### src/rtl/rst_sequencer.sv
// Reset sequencer: merges a software reset pulse with a debounced external button, stretches
// rst_out, then waits a holdoff before signalling completion with a one-cycle done pulse.
module rst_sequencer #(
    parameter int STRETCH  = 16,
    parameter int HOLDOFF  = 4,
    parameter int DEBOUNCE = 8
) (
    input  logic       clk,
    input  logic       rst,
    input  logic       sw_req,
    input  logic       ext_req_n,
    output logic       rst_out,
    output logic       busy,
    output logic       done,
    output logic [7:0] rst_count
);

    localparam int CNT_MAX = (STRETCH > HOLDOFF) ? STRETCH : HOLDOFF;
    localparam int CW      = $clog2(CNT_MAX + 1);
    localparam int DW      = $clog2(DEBOUNCE + 1);

    localparam logic [CW-1:0] STRETCH_LOAD = CW'(STRETCH - 1);
    localparam logic [CW-1:0] HOLDOFF_LOAD = CW'(HOLDOFF - 1);
    localparam logic [DW-1:0] DEB_LAST     = DW'(DEBOUNCE - 1);

    typedef enum logic [1:0] {
        ST_IDLE,
        ST_ASSERT,
        ST_HOLDOFF,
        ST_DONE
    } state_t;

    logic          sync1_q, sync1_d;
    logic          sync2_q, sync2_d;
    logic [DW-1:0] deb_cnt_q, deb_cnt_d;
    logic          deb_fired_q, deb_fired_d;
    state_t        state_q, state_d;
    logic [CW-1:0] cnt_q, cnt_d;
    logic          rst_out_q, rst_out_d;
    logic          busy_q, busy_d;
    logic          done_q, done_d;
    logic [7:0]    rst_count_q, rst_count_d;
    logic          ext_req;
    logic          req;
    logic [7:0]    count_inc;

    always_comb begin
        sync1_d     = ext_req_n;
        sync2_d     = sync1_q;
        deb_cnt_d   = deb_cnt_q;
        deb_fired_d = deb_fired_q;

        // One request per low period; the button must read high again before re-arming.
        ext_req = !sync2_q && !deb_fired_q && (deb_cnt_q == DEB_LAST);
        if (sync2_q) begin
            deb_cnt_d   = '0;
            deb_fired_d = 1'b0;
        end else if (ext_req) begin
            deb_fired_d = 1'b1;
        end else if (!deb_fired_q) begin
            deb_cnt_d = deb_cnt_q + 1'b1;
        end

        req       = sw_req | ext_req;
        count_inc = (rst_count_q == 8'hFF) ? rst_count_q : rst_count_q + 8'd1;

        state_d     = state_q;
        cnt_d       = cnt_q;
        rst_count_d = rst_count_q;
        case (state_q)
            ST_IDLE, ST_DONE: begin
                if (req) begin
                    state_d     = ST_ASSERT;
                    cnt_d       = STRETCH_LOAD;
                    rst_count_d = count_inc;
                end else begin
                    state_d = ST_IDLE;
                end
            end
            ST_ASSERT: begin
                if (req) begin
                    cnt_d = STRETCH_LOAD;
                end else if (cnt_q == '0) begin
                    state_d = ST_HOLDOFF;
                    cnt_d   = HOLDOFF_LOAD;
                end else begin
                    cnt_d = cnt_q - 1'b1;
                end
            end
            ST_HOLDOFF: begin
                if (req) begin
                    state_d     = ST_ASSERT;
                    cnt_d       = STRETCH_LOAD;
                    rst_count_d = count_inc;
                end else if (cnt_q == '0) begin
                    state_d = ST_DONE;
                end else begin
                    cnt_d = cnt_q - 1'b1;
                end
            end
            default: state_d = ST_IDLE;
        endcase

        // Outputs are decoded from the next state so they are registered yet track the state.
        rst_out_d = (state_d == ST_ASSERT);
        busy_d    = (state_d == ST_ASSERT) || (state_d == ST_HOLDOFF);
        done_d    = (state_d == ST_DONE);
    end

    always_ff @(posedge clk) begin
        if (rst) begin
            sync1_q     <= 1'b1;
            sync2_q     <= 1'b1;
            deb_cnt_q   <= '0;
            deb_fired_q <= 1'b0;
            state_q     <= ST_ASSERT;
            cnt_q       <= STRETCH_LOAD;
            rst_out_q   <= 1'b1;
            busy_q      <= 1'b1;
            done_q      <= 1'b0;
            rst_count_q <= 8'd0;
        end else begin
            sync1_q     <= sync1_d;
            sync2_q     <= sync2_d;
            deb_cnt_q   <= deb_cnt_d;
            deb_fired_q <= deb_fired_d;
            state_q     <= state_d;
            cnt_q       <= cnt_d;
            rst_out_q   <= rst_out_d;
            busy_q      <= busy_d;
            done_q      <= done_d;
            rst_count_q <= rst_count_d;
        end
    end

    assign rst_out   = rst_out_q;
    assign busy      = busy_q;
    assign done      = done_q;
    assign rst_count = rst_count_q;

endmodule

### config.mk
export PLATFORM = ihp-sg13g2
export DESIGN_NAME = rst_sequencer
export DESIGN_NICKNAME = d
export VERILOG_FILES = /design/src/rtl/rst_sequencer.sv
export SDC_FILE = /design/constraint.sdc
export NUM_CORES = 1
export LEC_CHECK = 0
export ABC_AREA = 1
export BUFFER_PORTS_ARGS = -buffer_cell sg13g2_buf_2
export CORE_MARGIN = 20
export CORE_UTILIZATION = 40
export CTS_BUF_LIST = sg13g2_buf_4 sg13g2_buf_8 sg13g2_buf_16
export DETAILED_ROUTE_END_ITERATION = 6
export GPL_ROUTABILITY_DRIVEN = 0
export PLACE_DENSITY = 0.62
export SETUP_SLACK_MARGIN = 0.1
export SLEW_MARGIN = 30
export SYNTH_ARGS = -nofsm -noshare
export SYNTH_HDL_FRONTEND = slang
export SYNTH_SLANG_ARGS = --single-unit
### constraint.sdc
create_clock -name clk -period 1.2 [get_ports clk]
set_input_delay 0.12 -clock clk [delete_from_list [all_inputs] [get_ports clk]]
set_output_delay 0.12 -clock clk [all_outputs]
set_load 0.02 [all_outputs]
==> results of run 1 <==
-- layer usage --
| layer | track usage (%) | up-vias | part of all wire [%] |
|---|---|---|---|
| Metal2 | 9.49 | 420 | 57 |
| Metal1 | - | 563 | - |
| Metal4 | 0 | 0 | 0.73 |
| Metal3 | 6.08 | 6 | 42 |
| Metal5 | 0 | - | 0 |
-- final timing paths --
check | start | end | slack, ns | depth (start not counted)
worst max register to register | cnt_q[1] | cnt_q[1] | 0.19 | 8
worst min register to register | sync1_q | sync2_q | 0.27 | 1
worst min-delay path | ext_req_n | sync1_q | 0.08 | 2
worst max-delay path | cnt_q[1] | cnt_q[1] | 0.19 | 8
-- state kept, by name, indices dropped and copies added (netlist names) --
| register | flops |
|---|---|
| rst_count | 8 |
| cnt_q | 5 |
| deb_cnt_q | 4 |
| state_q | 2 |
| busy | 1 |
| deb_fired_q | 1 |
| done | 1 |
| rst_out | 1 |
| sync1_q | 1 |
| sync2_q | 1 |
-- critical path, stage by stage (launching register included) --
cell and delay (ns):
dfrbpq_1 0.22, nor2_2 0.06, nand2_2 0.07, nor2_2 0.11
nand3_1 0.16, nand2_2 0.10, nand2_1 0.06, nand2_1 0.05
nand3_1 0.06
-- cells by family (layout without fill, tap and decap cells) --
kind of cell	after synthesis	after routing	share of synthesized area (%)
AND/OR/NAND/NOR	70	70	26.8
flip-flops	25	25	54.9
buffers and inverters	20	54	5.45
AO/OA/AOI/OAI	19	19	7.97
XOR/XNOR	7	7	4.55
other	1	25	0.325
-- timing repair --
action                     4_1_cts  5_1_grt
setup buffers                    0       10
gates resized for setup          0        4
setup endpoints to repair        0       12
-- stage by stage --
stage / instances / hold slack [ns] / total power, uW / utilization [%] / setup WS, ns
2_1_floorplan: 166 / 0.217 / 1140 / - / 0.223
3_3_place_gp: 182 / 0.256 / 1140 / 47.5 / 0.175
3_5_place_dp: 182 / 0.259 / 1140 / 47.5 / 0.147
4_1_cts: 190 / 0.0713 / 1490 / 49.2 / 0.131
5_1_grt: 200 / 0.0651 / 1540 / 50.8 / 0.0805
6_report: 200 / 0.0769 / 1480 / 50.8 / 0.190
-- placed cells by master, fill, tap and decap left out, types with 3 or more instances in the layout --
master    synthesis  routed
nand2_1          28      28
dfrbpq_2          0       3
buf_1             1      12
xnor2_1           3       3
nand3_1          14      14
tiehi             1      25
buf_2             0      15
nor2_1            8       8
nor2_2            3       3
buf_4             1       6
dfrbpq_1         25      22
inv_1            17      20
nand2_2           4       4
nor2b_1           3       3
nand2b_1          3       3
a21oi_1          13      13
o21ai_1           5       5
xor2_1            4       4
-- cell type report --
class	instances	share of cell area [%]
timing repair buffer	28	8.75
tie	25	6.68
clock buffer	5	2.67
inverter	18	3.67
clock inverter	3	0.601
multi-input combinational	96	32.3
sequential	25	45.3
-- power groups by stage --
stage / logic, uW / registers [uW] / clock network (uW)
global route: 37.5 / 1100 / 404
floorplan: 24.4 / 1110 / 0
global placement: 31.7 / 1110 / 0
CTS: 32.2 / 1100 / 364
detailed placement: 32.0 / 1110 / 0
finish: 33.0 / 1100 / 348
==> impl_metrics.json, run 1 <==
{
  "outcome": "completed",
  "final_area_sq_mm": 0.00272,
  "end_kind": "flip-flop",
  "clock_latency_ns": 0.20,
  "totalWireLength_um": 3270,
  "regArea_sq_mm": 0.00123,
  "dieArea_sq_mm": 0.0132,
  "fin_crit_sh_pct": 84.2,
  "coreArea_sq_mm": 0.00534,
  "fin_crit_ns": 1.01,
  "num_antenna_cells": 0,
  "finClkSkew_ns": 0.00543,
  "tns_ns": 0,
  "critPathKind": "flip-flop to flip-flop",
  "grt_first_pass_wirelength_um": 5320,
  "htreeDepth": 2,
  "crit_path_start_kind": "flip-flop",
  "ys_types": 25,
  "switching_share_pct": 14.4,
  "wl_metal4_um": 24,
  "areaGrowthSynthToFinish_pct": 21.7,
  "synth_area_leaders": "dfrbpq_1, nand2_1, nand3_1, a21oi_1, inv_1",
  "slew_violations": 0,
  "ctsRootBufferMaster": "buf_4",
  "rows": 19,
  "grt_max_degree": 9,
  "rsz0062_at_grt": "no",
  "synthFlopType": "dfrbpq_1",
  "syn_avg_cell_area_sq_um": 15.7,
  "nFillCells": 335,
  "syn_inst": 142,
  "arrival_ns": 1.09,
  "path_clk_slew_ns": 0.05,
  "grt_pass1_vias": 964,
  "p_int_uw": 1270,
  "numClockSinks": 25,
  "ys_ff_latch": 25,
  "tightest_slew_ns": 0.179,
  "fmax_mhz": 990,
  "final_hold_viol_count": 0,
  "placed_area_sq_mm": 0.00254,
  "required_ns": 1.28,
  "cts_buffers": 5,
  "routedWlPerCell_um": 16.3,
  "maxCapViolCount": 0,
  "wl_metal3_um": 1370,
  "drc_errors": 0,
  "track_usage_pct": 3.79,
  "slew_headroom_pct": 92.9,
  "synth.most_common_cell": "nand2_1",
  "ir_drop_v": 0.00382,
  "nets": 203,
  "detail-route-antenna-nets": 0,
  "viasPerCell": 4.95,
  "pwr-share-clk_pct": 23.5,
  "wl_metal2_um": 1880,
  "drt_iter0_markers": 42,
  "crit_fanout": 6,
  "p_seq_share_pct": 74.2,
  "setup_viol": 0,
  "die_w_um": 115,
  "p_comb_share_pct": 2.2,
  "ctsLongestPathBuffers": 2,
  "synth.yosys.seq_area_share_pct": 54.9,
  "layout-drive-gt1-share_pct": 17.5,
  "nWellTaps": 0,
  "synth_top_cell_area_share_pct": 54.9,
  "hold_path_class": "input pin to flip-flop",
  "multi_input_area_sq_um": 878,
  "yosys_warnings": 1,
  "drt_pre_antenna_iters": 4,
  "cts_tree": "done",
  "die_h_um": 115,
  "io_buffers": 14,
  "io_pins": 15,
  "static-leakage-power_uw": 0.169,
  "synth_common_cells": "nand2_1, dfrbpq_1, inv_1, nand3_1, a21oi_1",
  "vias": 989,
  "power_switching_uw": 213,
  "start_util_pct": 41.8,
  "grt_overflow_total": 0,
  "drv_fanout": 0,
  "antenna_found_initial": 0,
  "hpwl_um": 2440,
  "synth_area_leader_cell": "dfrbpq_1",
  "synth_area_sq_mm": 0.00223,
  "cts_hold_buf": 0,
  "p_per_area_mw_per_mm2": 544
}
(Power assumes the default switching activity.)
==> run 2: changes to the inputs <==
==> constraint.sdc (replaced) <==
create_clock -name clk -period 1 [get_ports clk]
set_input_delay 0.1 -clock clk [delete_from_list [all_inputs] [get_ports clk]]
set_output_delay 0.1 -clock clk [all_outputs]
set_load 0.02 [all_outputs]
==> run 2 against run 1 <==
Compared with the run above:
- routed wire length increased by 15%
- sequential cell count unchanged
- fmax increased by 5.0%
- via count increased by 5.3%
- combinational power increased by 51%
- setup slack got worse by 0.15 ns
- worst hold slack got worse by 0.024 ns
- clock skew about the same
- utilization increased by 4.8 points
==> impl_metrics.json, run 2 (synthesis results as in run 1) <==
{
  "detail-route-antenna-nets": 0,
  "grt_first_pass_wirelength_um": 5800,
  "grt_pass1_vias": 1048,
  "htreeDepth": 2,
  "layout-drive-gt1-share_pct": 32.4,
  "die_h_um": 115,
  "numClockSinks": 25,
  "fmax_mhz": 1040,
  "nWellTaps": 0,
  "grt_max_degree": 9,
  "cts_tree": "done",
  "num_antenna_cells": 0,
  "track_usage_pct": 4.10,
  "hpwl_um": 2620,
  "hold_path_class": "input pin to flip-flop",
  "ctsLongestPathBuffers": 2,
  "outcome": "completed",
  "finClkSkew_ns": 0.00589,
  "clock_latency_ns": 0.20,
  "totalWireLength_um": 3760,
  "start_util_pct": 41.8,
  "maxCapViolCount": 0,
  "rsz0062_at_grt": "yes",
  "static-leakage-power_uw": 0.160,
  "tightest_slew_ns": 0.219,
  "drt_iter0_markers": 38,
  "grt_overflow_total": 0,
  "setup_viol": 0,
  "required_ns": 1.07,
  "slew_headroom_pct": 91.3,
  "ir_drop_v": 0.00688,
  "vias": 1041,
  "cts_buffers": 5,
  "rows": 19,
  "drv_fanout": 0,
  "dieArea_sq_mm": 0.0132,
  "routedWlPerCell_um": 17.2,
  "io_buffers": 14,
  "final_hold_viol_count": 0,
  "viasPerCell": 4.75,
  "path_clk_slew_ns": 0.05,
  "slew_violations": 0,
  "ctsRootBufferMaster": "buf_4",
  "fin_crit_sh_pct": 96.1,
  "drt_pre_antenna_iters": 4,
  "drc_errors": 0,
  "final_util_pct": 55.7,
  "largest_reg_flops": 8,
  "final_area_sq_mm": 0.00297,
  "end_kind": "flip-flop",
  "coreArea_sq_mm": 0.00534,
  "final_cell_mix": "tiehi, buf_1, buf_2",
  "fin_crit_ns": 0.961,
  "die_w_um": 115,
  "io_pins": 15,
  "antenna_found_initial": 0,
  "p_per_area_mw_per_mm2": 601,
  "arrival_ns": 1.03,
  "nets": 222,
  "crit_path_start_kind": "flip-flop",
  "placed_area_sq_mm": 0.00262,
  "critPathKind": "flip-flop to flip-flop",
  "crit_fanout": 2,
  "areaGrowthSynthToFinish_pct": 33.3
}
==> run 2: cell count changes in the layout (fill, tap and decap cells not counted), moves of 3 or more <==
cell and delta:
a21oi_1 -3, a21oi_2 +3, buf_1 +13, buf_2 +5
dfrbpq_1 -8, dfrbpq_2 +8, inv_1 -3, inv_2 +3
nand2_1 -11, nand2_2 +11, nor2_1 -3, nor2_2 +3
==> run 2: report_power, final <==
group          internal [uW]  switching [uW]
registers               1310            2.79
logic                   16.4            33.3
clock network            194             226
total                   1530             262
==> run 2: layout make-up <==
class / count / area, sq um
clock buffer: 5 / 72.6
clock inverter: 3 / 16.3
fill: 310 / 2370
inverter: 18 / 105
multi-input combinational: 96 / 953
sequential: 25 / 1240
tie: 25 / 181
timing repair buffer: 47 / 401
==> run 2: routing by layer <==
layer / track usage, % / routed length (um)
Metal5: 0 / 0
Metal2: 10.0 / 2160
Metal3: 6.73 / 1510
Metal4: 0 / 85
==> run 2: per-stage QoR <==
stage | setup WS [ns] | setup TNS (ns) | cells | hold slack [ns] | power [uW]
finish | 0.0385 | 0 | 219 | 0.0532 | 1790
global route | -0.0349 | -0.132 | 219 | 0.0447 | 1850
CTS | 0.0489 | 0 | 208 | 0.0445 | 1800
detailed placement | 0.0197 | 0 | 189 | 0.263 | 1370
global placement | 0.0345 | 0 | 189 | 0.262 | 1370
floorplan | 0.0933 | 0 | 166 | 0.197 | 1360
==> run 2: worst paths after layout <==
path | start | endpoint | slack [ns] | depth (start not counted)
setup / recovery | deb_cnt_q[0] | rst_count[6] | 0.04 | 7
hold reg to reg | cnt_q[4] | cnt_q[4] | 0.28 | 2
hold / removal | ext_req_n | sync1_q | 0.05 | 2
setup reg to reg | deb_cnt_q[0] | rst_count[6] | 0.04 | 7
==> run 2: worst max-delay path: stages (launching register included) <==
cell	delay [ns]
dfrbpq_2	0.20
inv_2	0.03
nor3_2	0.08
nand3_1	0.15
a21oi_2	0.11
buf_1	0.09
nand3_1	0.10
a21oi_2	0.08
==> run 2: timing repair <==
item | 4_1_cts | 5_1_grt
endpoints found under the setup margin | 13 | 21
setup buffers | 11 | 11
hold buffers | 0 | 0
pin swaps | 10 | 11
hold endpoints to repair | 0 | 0
resized for setup | 5 | 31
gates cloned | 0 | 0
==> run 3: changes to the inputs <==
==> constraint.sdc (replaced) <==
create_clock -name clk -period 1 [get_ports clk]
set_input_delay 0.2 -clock clk [delete_from_list [all_inputs] [get_ports clk]]
set_output_delay 0.2 -clock clk [all_outputs]
set_load 0.02 [all_outputs]
==> run 3 against run 2 <==
Compared with the run above:
- cell count down 0.91%
- utilization rose by 0.31 points
- total power rose by 0.38%
- setup slack worse by 0.023 ns
- fmax decreased by 2.4%
- register-to-register slack lost 0.02 ns
- global-route usage is 0.057 points higher
- die area unchanged
- sequential share of layout area down 0.41 points
- via count decreased by 0.67%
- critical path type unchanged
- critical endpoint unchanged
==> impl_metrics.json, run 3 (synthesis results as in run 1) <==
{
  "outcome": "completed",
  "arrival_ns": 1.05,
  "fmax_mhz": 1020,
  "ctsRootBufferMaster": "buf_4",
  "slew_headroom_pct": 91.6,
  "largest_reg_flops": 8,
  "start_util_pct": 41.8,
  "drt_pre_antenna_iters": 4,
  "grt_overflow_total": 0,
  "die_h_um": 115,
  "rsz0062_at_grt": "yes",
  "end_kind": "flip-flop",
  "antenna_found_initial": 0,
  "hold_path_class": "input pin to flip-flop",
  "areaGrowthSynthToFinish_pct": 34.0,
  "cts_hold_buf": 0,
  "crit_path_start_kind": "flip-flop",
  "final_hold_viol_count": 0,
  "tightest_slew_ns": 0.211,
  "crit_family": "simple AND/OR/NAND/NOR gates",
  "static-leakage-power_uw": 0.158,
  "finClkSkew_ns": 0.00480,
  "drv_fanout": 0,
  "cts_tree": "done",
  "num_antenna_cells": 0,
  "nets": 220,
  "critPathBufInv": 1,
  "totalWireLength_um": 3760,
  "r2r_setup_slack_ns": 0.02,
  "ir_drop_v": 0.00431,
  "maxCapViolCount": 0,
  "critPathKind": "flip-flop to flip-flop",
  "io_pins": 15,
  "drt_iter0_markers": 50,
  "p_int_uw": 1530,
  "clock_latency_ns": 0.19,
  "switching_share_pct": 14.7,
  "p_per_area_mw_per_mm2": 600,
  "io_buffers": 14,
  "p_seq_share_pct": 73.4,
  "fin_crit_ns": 0.985,
  "crit_top_cell": "nor2b_2",
  "die_w_um": 115,
  "setup_viol": 0,
  "crit_chain": "nand2_2 -> nor2b_2 -> buf_1 -> nand2_1 -> nor2b_2 -> or2_1 -> nand3_1 -> a21oi_1",
  "grt_max_degree": 9,
  "hpwl_um": 2580,
  "final_common_cell": "tiehi",
  "dieArea_sq_mm": 0.0132,
  "final_area_sq_mm": 0.00299,
  "detail-route-antenna-nets": 0,
  "critPathMaxStageDelay_ns": 0.22,
  "slowest_stage": "dfrbpq_2",
  "slew_violations": 0,
  "drc_errors": 0,
  "power_switching_uw": 263,
  "track_usage_pct": 4.15,
  "rows": 19,
  "whs_ns": 0.156,
  "ctsLongestPathBuffers": 2,
  "nWellTaps": 0,
  "numClockSinks": 25,
  "viasPerCell": 4.76,
  "layout-drive-gt1-share_pct": 32.3,
  "htreeDepth": 2,
  "routedWlPerCell_um": 17.3,
  "crit_fanout": 4,
  "grt_pass1_vias": 1096,
  "path_clk_slew_ns": 0.05,
  "coreArea_sq_mm": 0.00534,
  "final_util_pct": 56.0,
  "placed_area_sq_mm": 0.00261,
  "vias": 1034,
  "finalPower_uw": 1790,
  "fin_crit_sh_pct": 98.5,
  "pwr-share-clk_pct": 23.2,
  "cts_buffers": 5,
  "required_ns": 1.07,
  "finalNonFillerCells": 217,
  "grt_first_pass_wirelength_um": 5950,
  "final_cell_mix": "tiehi, buf_1, nand2_1, buf_2, dfrbpq_1",
  "p_comb_share_pct": 3.4,
  "dp_cells": 188
}
## run 3: cell count changes in the layout (fill, tap and decap cells not counted), sizes merged
| cell | previous run | this run |
|---|---|---|
| buf | 52 | 50 |
## run 3: timing repair
action                                  in CTS  in global routing
pin swaps                                    9                 15
endpoints found under the setup margin      12                 21
setup buffers                               12                  9
gates resized for setup                     11                 27
## run 3: path summary, 6_finish.rpt
kind	start	end	cells past startpoint
worst min register to register	sync1_q	sync2_q	1
worst max-delay path	rst_count[1]	rst_count[6]	8
worst max register to register	rst_count[1]	rst_count[6]	8
worst min-delay path	ext_req_n	sync1_q	2
## run 3: per-stage QoR
step                      setup TNS (ns)  worst slack (ns)
final                                  0            0.0152
after detailed placement               0            0.0169
after global placement                 0            0.0289
after floorplan                        0            0.0933
after CTS                              0            0.0231
after global routing              -0.602           -0.0904
## run 3: final cells by class
class | count | area [sq um]
Clock buffer | 5 | 72.6
Fill cell | 317 | 2350
Inverter | 18 | 114
Clock inverter | 3 | 16.3
Sequential cell | 25 | 1240
Timing Repair Buffer | 45 | 399
Tie cell | 25 | 181
Multi-Input combinational cell | 96 | 967
## run 3: power by group through the flow
| stage | Combinational, uW | Sequential (uW) | Clock (uW) |
|---|---|---|---|
| 2_1_floorplan | 29.4 | 1330 | 0 |
| 3_3_place_gp | 41.0 | 1330 | 0 |
| 3_5_place_dp | 41.5 | 1330 | 0 |
| 4_1_cts | 48.9 | 1320 | 438 |
| 5_1_grt | 68.2 | 1310 | 483 |
| 6_report | 60.9 | 1320 | 417 |
## run 3: metal layers
metal   vias to the layer above  global-route usage (%)  routed length, um
Metal5                        -                       0                  0
Metal4                        0                       0                 73
Metal3                       16                    6.45               1490
Metal2                      420                    10.7               2200
Metal1                      598                       -                  -
